--- src/rtl/frame_pkg.sv ---
// Shared types and helpers for the FIFO frame builder.
package frame_pkg;

  typedef logic [7:0] byte_t;

  typedef enum logic [2:0] {
    ST_IDLE,
    ST_COLLECT,
    ST_SOF,
    ST_LEN,
    ST_PAYLOAD,
    ST_CKSUM
  } frame_state_t;

  localparam byte_t SOF_BYTE_DEF = 8'h7E;

  // Running XOR checksum step.
  function automatic byte_t xor_update(byte_t acc, byte_t d);
    return acc ^ d;
  endfunction

endpackage

--- src/rtl/frame_payload_buf.sv ---
// Payload register file: one write port, asynchronous read, storage not reset.
module frame_payload_buf #(
  parameter int DATA_W = 8,
  parameter int DEPTH  = 16,
  parameter int AW     = (DEPTH > 1) ? $clog2(DEPTH) : 1
) (
  input  logic              clk,
  input  logic              wr_en,
  input  logic [AW-1:0]     wr_idx,
  input  logic [DATA_W-1:0] wr_data,
  input  logic [AW-1:0]     rd_idx,
  output logic [DATA_W-1:0] rd_data
);

  logic [DATA_W-1:0] mem [DEPTH];

  // Capture the byte returned by the FIFO into its payload slot.
  always_ff @(posedge clk) begin
    if (wr_en) mem[wr_idx] <= wr_data;
  end

  assign rd_data = mem[rd_idx];

endmodule

--- src/rtl/fifo_frame_builder.sv ---
// Drains the FIFO read side into a payload buffer and emits SOF/LEN/payload/XOR frames.
module fifo_frame_builder
  import frame_pkg::*;
#(
  parameter int    DATA_W         = 8,
  parameter int    MAX_PAYLOAD    = 16,
  parameter int    TIMEOUT_CYCLES = 32,
  parameter byte_t SOF_BYTE       = SOF_BYTE_DEF
) (
  input  logic              CLK,
  input  logic              RST,
  input  logic              EMPTY,
  input  logic [DATA_W-1:0] READ_DATA,
  output logic              READ_ENABLE,
  output logic [DATA_W-1:0] TX_DATA,
  output logic              TX_VALID,
  input  logic              TX_READY,
  output logic              TX_LAST,
  output logic              BUSY
);

  localparam int CW = $clog2(MAX_PAYLOAD + 1);
  localparam int TW = $clog2(TIMEOUT_CYCLES + 1);
  localparam int AW = (MAX_PAYLOAD > 1) ? $clog2(MAX_PAYLOAD) : 1;

  frame_state_t      state, state_nxt;
  logic [CW-1:0]     count, idx;
  logic              pending;
  logic [TW-1:0]     tmo;
  byte_t             cksum;
  logic [DATA_W-1:0] buf_rd;
  logic              room, rd_en, tx_hs, len_done, tmo_done;

  frame_payload_buf #(.DATA_W(DATA_W), .DEPTH(MAX_PAYLOAD), .AW(AW)) u_buf (
    .clk     (CLK),
    .wr_en   (pending),
    .wr_idx  (count[AW-1:0]),
    .wr_data (READ_DATA),
    .rd_idx  (idx[AW-1:0]),
    .rd_data (buf_rd)
  );

  // In-flight read counts against capacity so we never over-read the FIFO.
  assign room     = ({1'b0, count} + {{CW{1'b0}}, pending}) < (CW+1)'(MAX_PAYLOAD);
  assign rd_en    = RST && (state == ST_COLLECT) && !EMPTY && room;
  assign tx_hs    = TX_VALID && TX_READY;
  assign len_done = (count == CW'(MAX_PAYLOAD)) && !pending;
  // Never close while a byte is still on its way from the FIFO.
  assign tmo_done = (tmo == TW'(TIMEOUT_CYCLES)) && !pending && !rd_en;

  assign READ_ENABLE = rd_en;
  assign BUSY        = (state != ST_IDLE);

  // State register.
  always_ff @(posedge CLK) begin
    if (!RST) state <= ST_IDLE;
    else      state <= state_nxt;
  end

  // Next state and TX outputs, all decoded from registered state.
  always_comb begin
    state_nxt = state;
    TX_VALID  = 1'b0;
    TX_DATA   = '0;
    TX_LAST   = 1'b0;
    case (state)
      ST_IDLE:    if (!EMPTY) state_nxt = ST_COLLECT;
      ST_COLLECT: if (len_done || tmo_done) state_nxt = ST_SOF;
      ST_SOF: begin
        TX_VALID = 1'b1;
        TX_DATA  = SOF_BYTE;
        if (tx_hs) state_nxt = ST_LEN;
      end
      ST_LEN: begin
        TX_VALID = 1'b1;
        TX_DATA  = DATA_W'(count);
        if (tx_hs) state_nxt = ST_PAYLOAD;
      end
      ST_PAYLOAD: begin
        TX_VALID = 1'b1;
        TX_DATA  = buf_rd;
        if (tx_hs && (idx == count - CW'(1))) state_nxt = ST_CKSUM;
      end
      ST_CKSUM: begin
        TX_VALID = 1'b1;
        TX_DATA  = cksum;
        TX_LAST  = 1'b1;
        if (tx_hs) state_nxt = EMPTY ? ST_IDLE : ST_COLLECT;
      end
      default: state_nxt = ST_IDLE;
    endcase
  end

  // Collection bookkeeping, idle timeout and checksum accumulation.
  always_ff @(posedge CLK) begin
    if (!RST) begin
      count   <= '0;
      idx     <= '0;
      pending <= 1'b0;
      tmo     <= '0;
      cksum   <= '0;
    end else begin
      pending <= rd_en;
      if (pending) count <= count + CW'(1);
      if (rd_en)
        tmo <= '0;
      else if ((state == ST_COLLECT) && EMPTY && !pending && (count != '0) &&
               (tmo != TW'(TIMEOUT_CYCLES)))
        tmo <= tmo + TW'(1);
      if (tx_hs) begin
        case (state)
          ST_SOF: begin
            cksum <= byte_t'(count);
            idx   <= '0;
          end
          ST_PAYLOAD: begin
            cksum <= xor_update(cksum, buf_rd);
            idx   <= idx + CW'(1);
          end
          ST_CKSUM: begin
            count <= '0;
            idx   <= '0;
            tmo   <= '0;
          end
          default: ;
        endcase
      end
    end
  end

endmodule

--- config.mk ---
export PLATFORM = ihp-sg13g2
export DESIGN_NAME = fifo_frame_builder
export DESIGN_NICKNAME = d
export VERILOG_FILES = /design/src/rtl/frame_pkg.sv /design/src/rtl/frame_payload_buf.sv /design/src/rtl/fifo_frame_builder.sv
export SDC_FILE = /design/constraint.sdc
export NUM_CORES = 1
export LEC_CHECK = 0
export ABC_AREA = 1
export BUFFER_PORTS_ARGS = -buffer_cell sg13g2_buf_1
export CORE_ASPECT_RATIO = 1.5
export CORE_MARGIN = 24
export CORE_UTILIZATION = 50
export DETAILED_ROUTE_END_ITERATION = 8
export PLACE_DENSITY = 0.65
export SETUP_SLACK_MARGIN = 0.3
export SYNTH_ARGS = -nofsm -noshare
export SYNTH_HDL_FRONTEND = slang
export SYNTH_SLANG_ARGS = --single-unit
--- constraint.sdc ---
create_clock -name CLK -period 2.6 [get_ports CLK]
set_input_delay 0.26 -clock CLK [delete_from_list [all_inputs] [get_ports CLK]]
set_output_delay 0.26 -clock CLK [all_outputs]
set_load 0.01 [all_outputs]
==> results of run 1 <==
==> path summary, 6_finish.rpt <==
kind	startpoint	to	slack [ps]	depth (start not counted)
worst max-delay path	flop	TX_DATA[0]	470	12
worst min-delay path	READ_DATA[0]	u_buf.mem[12][0]$_DFFE_PP_	80	3
worst max register to register	state[1]$_SDFFE_PN0P_	idx[2]$_SDFFE_PN0P_	940	12
worst min register to register	u_buf.mem[12][4]$_DFFE_PP_	u_buf.mem[12][4]$_DFFE_PP_	290	2
==> metal layers <==
metal   vias to the layer above  track usage (%)  wire length (um)
Metal5                        -                0                 2
Metal4                        2            0.556              1480
Metal3                      180             12.1             12300
Metal2                     3383             24.3             18100
Metal1                     3800                -                 -
==> Yosys cell counts <==
| master | count |
|---|---|
| a21o_1 | 2 |
| a21oi_1 | 65 |
| a221oi_1 | 1 |
| and2_1 | 1 |
| and3_1 | 4 |
| buf_1 | 40 |
| buf_16 | 1 |
| buf_2 | 9 |
| buf_4 | 6 |
| buf_8 | 2 |
| dfrbpq_1 | 160 |
| inv_1 | 79 |
| inv_2 | 7 |
| inv_4 | 2 |
| inv_8 | 2 |
| nand2_1 | 231 |
| nand2_2 | 2 |
| nand2b_1 | 24 |
| nand3_1 | 90 |
| nand3b_1 | 3 |
| nand4_1 | 1 |
| nor2_1 | 54 |
| nor2_2 | 8 |
| nor2b_1 | 7 |
| nor2b_2 | 4 |
| nor3_1 | 14 |
| nor3_2 | 3 |
| o21ai_1 | 180 |
| tiehi | 1 |
| xnor2_1 | 1 |
| xor2_1 | 1 |
==> cell families (layout without fill, tap and decap cells) <==
| group | count (synthesis) | after routing | synth area share [%] |
|---|---|---|---|
| compound gates | 248 | 248 | 15.2 |
| other cells | 1 | 160 | 0.0489 |
| xor+xnor | 2 | 2 | 0.196 |
| simple gates | 446 | 446 | 24.3 |
| buf+inv | 148 | 255 | 7.35 |
| flops | 160 | 160 | 52.8 |
==> flip-flops by register name, summed over array words and instances, names as in the netlist, named ones only <==
signal and cells:
cksum 8, tmo 6, pending 1, idx 5, state 3, count 5
u_buf.mem 128
==> layout make-up <==
type / count / area (sq um) / area share (%)
multi-input combinational: 696 / 5900 / 33.1
clock buffer: 49 / 1500 / 8.45
sequential: 160 / 7840 / 44.0
timing repair buffer: 116 / 860 / 4.83
tie: 160 / 1160 / 6.52
inverter: 90 / 539 / 3.03
==> critical path, cell delays in order, from the launching register on <==
cell and delay, ps:
dfrbpq_1 180, buf_1 170, buf_1 180, buf_1 190, buf_1 160, a21oi_1 90, o21ai_1 50, nand3_1 90
nand3_1 70, nand2_1 70, nand2_1 60, nand3_1 90, buf_1 100
==> timing repair <==
action | 4_1_cts | 5_1_grt
setup buffers | 0 | 1
setup endpoints to repair | 0 | 4
resized for setup | 0 | 2
hold buffers | 0 | 0
==> stage by stage <==
step	util [%]	hold WS, ps	cell area (sq um)
5_1_grt	60.9	42.7	17800
2_1_floorplan	-	266	16000
6_report	60.9	75.4	17800
4_1_cts	60.8	49.1	17800
3_3_place_gp	55.7	276	16300
3_5_place_dp	55.7	279	16300
==> power by group <==
part	switching (W)	internal (W)
clock	0.000825	0.00182
combinational	0.000533	0.000285
sequential	0.0000926	0.00333
==> results.sh, run 1 <==
export IMPL_cp_arrival_ps=1870
export IMPL_drt_iter0_drc=454
export IMPL_yosys_area_top_type="dfrbpq_1"
export IMPL_place_congestion=0.515
export IMPL_fp_coreArea_sq_um=29200
export IMPL_hold_viol=0
export IMPL_io_buffers=23
export IMPL_fin_ws_ps=470
export IMPL_die_width_um=189
export IMPL_clockBufferDepth=3
export IMPL_rsz0062_at_grt="false"
export IMPL_grt_usage_pct=8.83
export IMPL_ys_types=31
export IMPL_start_util_pct=50.7
export IMPL_insertion_delay_ps=370
export IMPL_finalWirelength_um=31800
export IMPL_power_density_nw_per_um2=387
export IMPL_diodes=0
export IMPL_finalCriticalPeriod_ps=2130
export IMPL_die_area_sq_um=48900
export IMPL_grt_ovfl_total=0
export IMPL_ys_seq_elements=160
export IMPL_taps=0
export IMPL_slew_headroom_pct=88.9
export IMPL_cp_max_fo=8
export IMPL_dp_cells=1221
export IMPL_fill_cells=1645
export IMPL_finalPower_w=0.00688
export IMPL_hold_path_class="in -> reg"
export IMPL_nNetsFinal=1285
export IMPL_cts_root_buffer="buf_8"
export IMPL_remaining_drc_errors=0
export IMPL_worstSetupPathType="reg -> out"
export IMPL_max_cap_viol_count=0
export IMPL_drv_slew=0
export IMPL_vdd_drop_max_mv=16.7
export IMPL_wire_per_inst_um=25.0
export IMPL_fp_dieH_um=259
export IMPL_grt_max_degree=17
export IMPL_required_ps=2340
export IMPL_htreeDepth=5
export IMPL_post_place_ws_ps=764
export IMPL_violations="max-fanout violations"
export IMPL_drive_gt1_share_pct=6.37
export IMPL_ioPinCount=24
export IMPL_clock_skew_ps=10.5
export IMPL_vias=7365
export IMPL_grt_pass1_wl_um=49000
export IMPL_fmax_mhz=469
export IMPL_cts_sinks=160
export IMPL_fin_cells=1271
export IMPL_finalSetupViolCount=0
export IMPL_syn_instance_count=1005
export IMPL_grt_antenna_before_repair=0
export IMPL_viasPerCell=5.79
export IMPL_ant_nets=0
export IMPL_seq_area_frac_synth_pct=52.8
export IMPL_mostFrequentLayoutCells="nand2_1, o21ai_1, dfrbpq_1, tiehi, buf_1"
export IMPL_syn_to_final_growth_pct=20.0
export IMPL_period_share_pct=81.9
export IMPL_tightest_slew_ps=279
export IMPL_hpwl_um=24800
export IMPL_synth_avg_cell_area_sq_um=14.8
export IMPL_rows=55
export IMPL_final_common_cell="nand2_1"
export IMPL_path_clk_slew_ps=30
export IMPL_ys_warn_count=1
export IMPL_status="finished with violations"
export IMPL_synth_area_top_cells="dfrbpq_1, nand2_1, o21ai_1"
export IMPL_worstSetupEndpointType="output port"
export IMPL_grt_pass1_vias=7200
export IMPL_synth_top_cell_area_share_pct=52.8
export IMPL_tritoncts="done"
export IMPL_drv_fanout=1
export IMPL_tns_ps=0
export IMPL_firstDrtPassIters=5
export IMPL_startpoint_type="flop"
export IMPL_cts_buffers=49
export IMPL_syn_cell_area_sq_um=14800
export IMPL_leakage_nw=802
(Power assumes the default switching activity.)
==> run 2, diff against run 1 <==
- PLACE_DENSITY: 0.65 -> 0.67
- clock period: 2.6 -> 1.9 ns (I/O delays scaled with it)
==> run 2 against run 1 <==
  * The run still ends with max-fanout violations unresolved
  * Flip-flop and latch count stayed put
  * Critical endpoint is now TX_DATA[1]
  * Largest cell class unchanged
  * Combinational power grew 62%
  * Final area rose by 4.9%
  * Sequential share of layout area down 2.0 points
  * Critical path depth decreased by 1
==> results.sh, run 2 (synthesis gave the netlist of run 1 again) <==
export IMPL_vdd_drop_max_mv=5.68
export IMPL_status="finished with violations"
export IMPL_finalWirelength_um=30900
export IMPL_io_buffers=23
export IMPL_htreeDepth=5
export IMPL_largest_register="u_buf.mem"
export IMPL_cts_buffers=49
export IMPL_metal3_wirelength_um=11800
export IMPL_drive_gt1_share_pct=11.1
export IMPL_clockBufferDepth=3
export IMPL_largest_reg_flops=128
export IMPL_vias=7516
export IMPL_startpoint_type="flop"
export IMPL_biggestRegsByFlops="u_buf.mem x128, cksum x8, tmo x6"
export IMPL_period_share_pct=94.0
export IMPL_post_place_ws_ps=256
export IMPL_finalSetupViolCount=0
export IMPL_die_area_sq_um=48900
export IMPL_grt_ovfl_total=0
export IMPL_drv_slew=0
export IMPL_die_width_um=189
export IMPL_fmax_mhz=560
export IMPL_worstSetupEndpointType="output port"
export IMPL_fp_coreArea_sq_um=29200
export IMPL_path_clk_slew_ps=30
export IMPL_fin_ws_ps=115
export IMPL_metal2Wirelength_um=17800
export IMPL_violations="max-fanout violations"
export IMPL_start_util_pct=50.7
export IMPL_firstDrtPassIters=4
export IMPL_viasPerCell=5.73
export IMPL_leakage_nw=780
export IMPL_rows=55
export IMPL_insertion_delay_ps=370
export IMPL_slew_headroom_pct=89.0
export IMPL_wl_metal4_um=1280
export IMPL_ioPinCount=24
export IMPL_worstSetupPathType="reg -> out"
export IMPL_finalCriticalPeriod_ps=1790
export IMPL_grt_usage_pct=8.56
export IMPL_taps=0
export IMPL_final_common_cell="nand2_1"
export IMPL_cts_root_buffer="buf_8"
export IMPL_final_core_util_pct=63.9
export IMPL_cp_arrival_ps=1600
export IMPL_diodes=0
export IMPL_cts_sinks=160
export IMPL_grt_antenna_before_repair=0
export IMPL_rsz0062_at_grt="true"
export IMPL_remaining_drc_errors=0
export IMPL_cp_max_fo=8
export IMPL_required_ps=1710
export IMPL_hold_viol=0
export IMPL_fp_dieH_um=259
export IMPL_tritoncts="done"
export IMPL_wire_per_inst_um=23.6
export IMPL_nNetsFinal=1325
export IMPL_place_congestion=0.491
export IMPL_drt_iter0_drc=510
export IMPL_grt_pass1_wl_um=48100
export IMPL_grt_max_degree=17
export IMPL_grt_pass1_vias=7248
export IMPL_clock_skew_ps=13.3
export IMPL_rrSetupSlack_ps=120
export IMPL_hold_path_class="in -> reg"
export IMPL_ant_nets=0
export IMPL_max_cap_viol_count=0
export IMPL_tightest_slew_ps=275
export IMPL_drv_fanout=1
export IMPL_hpwl_um=23100
export IMPL_syn_to_final_growth_pct=25.9
export IMPL_mostFrequentLayoutCells="nand2_1, o21ai_1, tiehi"
export IMPL_power_density_nw_per_um2=517
[run 2: cell types whose count changed in the layout (fill, tap and decap cells not counted), sizes merged]
| cell | change |
|---|---|
| buf | +40 |
[run 2: metal layers]
layer | up-vias | part of all wire (%) | global-route usage (%)
Metal1 | 3882 | - | -
Metal3 | 200 | 38 | 11.7
Metal5 | - | 0.029 | 0
Metal2 | 3431 | 58 | 24.1
Metal4 | 3 | 4.1 | 0.0463
[run 2: worst max-delay path: stages, from the launching register on]
cell      delay [ps]
dfrbpq_2         270
buf_8            140
buf_1            110
buf_8            100
a21oi_1           60
o21ai_1           50
nand3_1          100
nand3_1           90
nand2_1           60
nand2_1           60
nand3_1           80
buf_2            100
[run 2: repair_timing]
| action | in CTS | in global routing |
|---|---|---|
| setup endpoints to repair | 8 | 25 |
| gates resized for setup | 68 | 27 |
| gates cloned | 0 | 0 |
| pin swaps | 21 | 17 |
| hold buffers | 0 | 0 |
| setup buffers | 25 | 11 |
[run 2: metrics by stage]
| step | hold WS (ps) | std cells | instance area [sq um] | total power (W) | TNS (ps) |
|---|---|---|---|---|---|
| 2_1_floorplan | 266 | 1164 | 16000 | 0.00550 | 0 |
| 3_3_place_gp | 275 | 1226 | 16400 | 0.00584 | 0 |
| 3_5_place_dp | 280 | 1226 | 16400 | 0.00586 | 0 |
| 4_1_cts | 11.4 | 1300 | 18400 | 0.00959 | 0 |
| 5_1_grt | 15.0 | 1311 | 18700 | 0.0100 | -83.0 |
| 6_report | 15.1 | 1311 | 18700 | 0.00965 | 0 |
[run 2: final timing paths]
kind                                                start                    endpoint  cells past startpoint
worst max-delay path                                 flop                  TX_DATA[1]                     11
worst min-delay path                         READ_DATA[7]  u_buf.mem[15][7]$_DFFE_PP_                      3
worst max register to register                       flop       cksum[3]$_SDFFE_PN0P_                     18
worst min register to register  u_buf.mem[3][3]$_DFFE_PP_   u_buf.mem[3][3]$_DFFE_PP_                      2
[run 2: power breakdown]
| part | internal (W) | total, W | switching (W) |
|---|---|---|---|
| Combinational | 0.000523 | 0.00133 | 0.000811 |
| Sequential | 0.00455 | 0.00469 | 0.000140 |
| Clock | 0.00249 | 0.00363 | 0.00113 |
| Total | 0.00757 | 0.00965 | 0.00208 |
[run 2: area by class of cell]
| cell class | count | area [sq um] |
|---|---|---|
| clock buffer | 49 | 1500 |
| multi-input combinational | 696 | 5980 |
| inverter | 90 | 581 |
| fill | 1549 | 10600 |
| sequential | 160 | 7840 |
| tie | 160 | 1160 |
| timing repair buffer | 156 | 1610 |
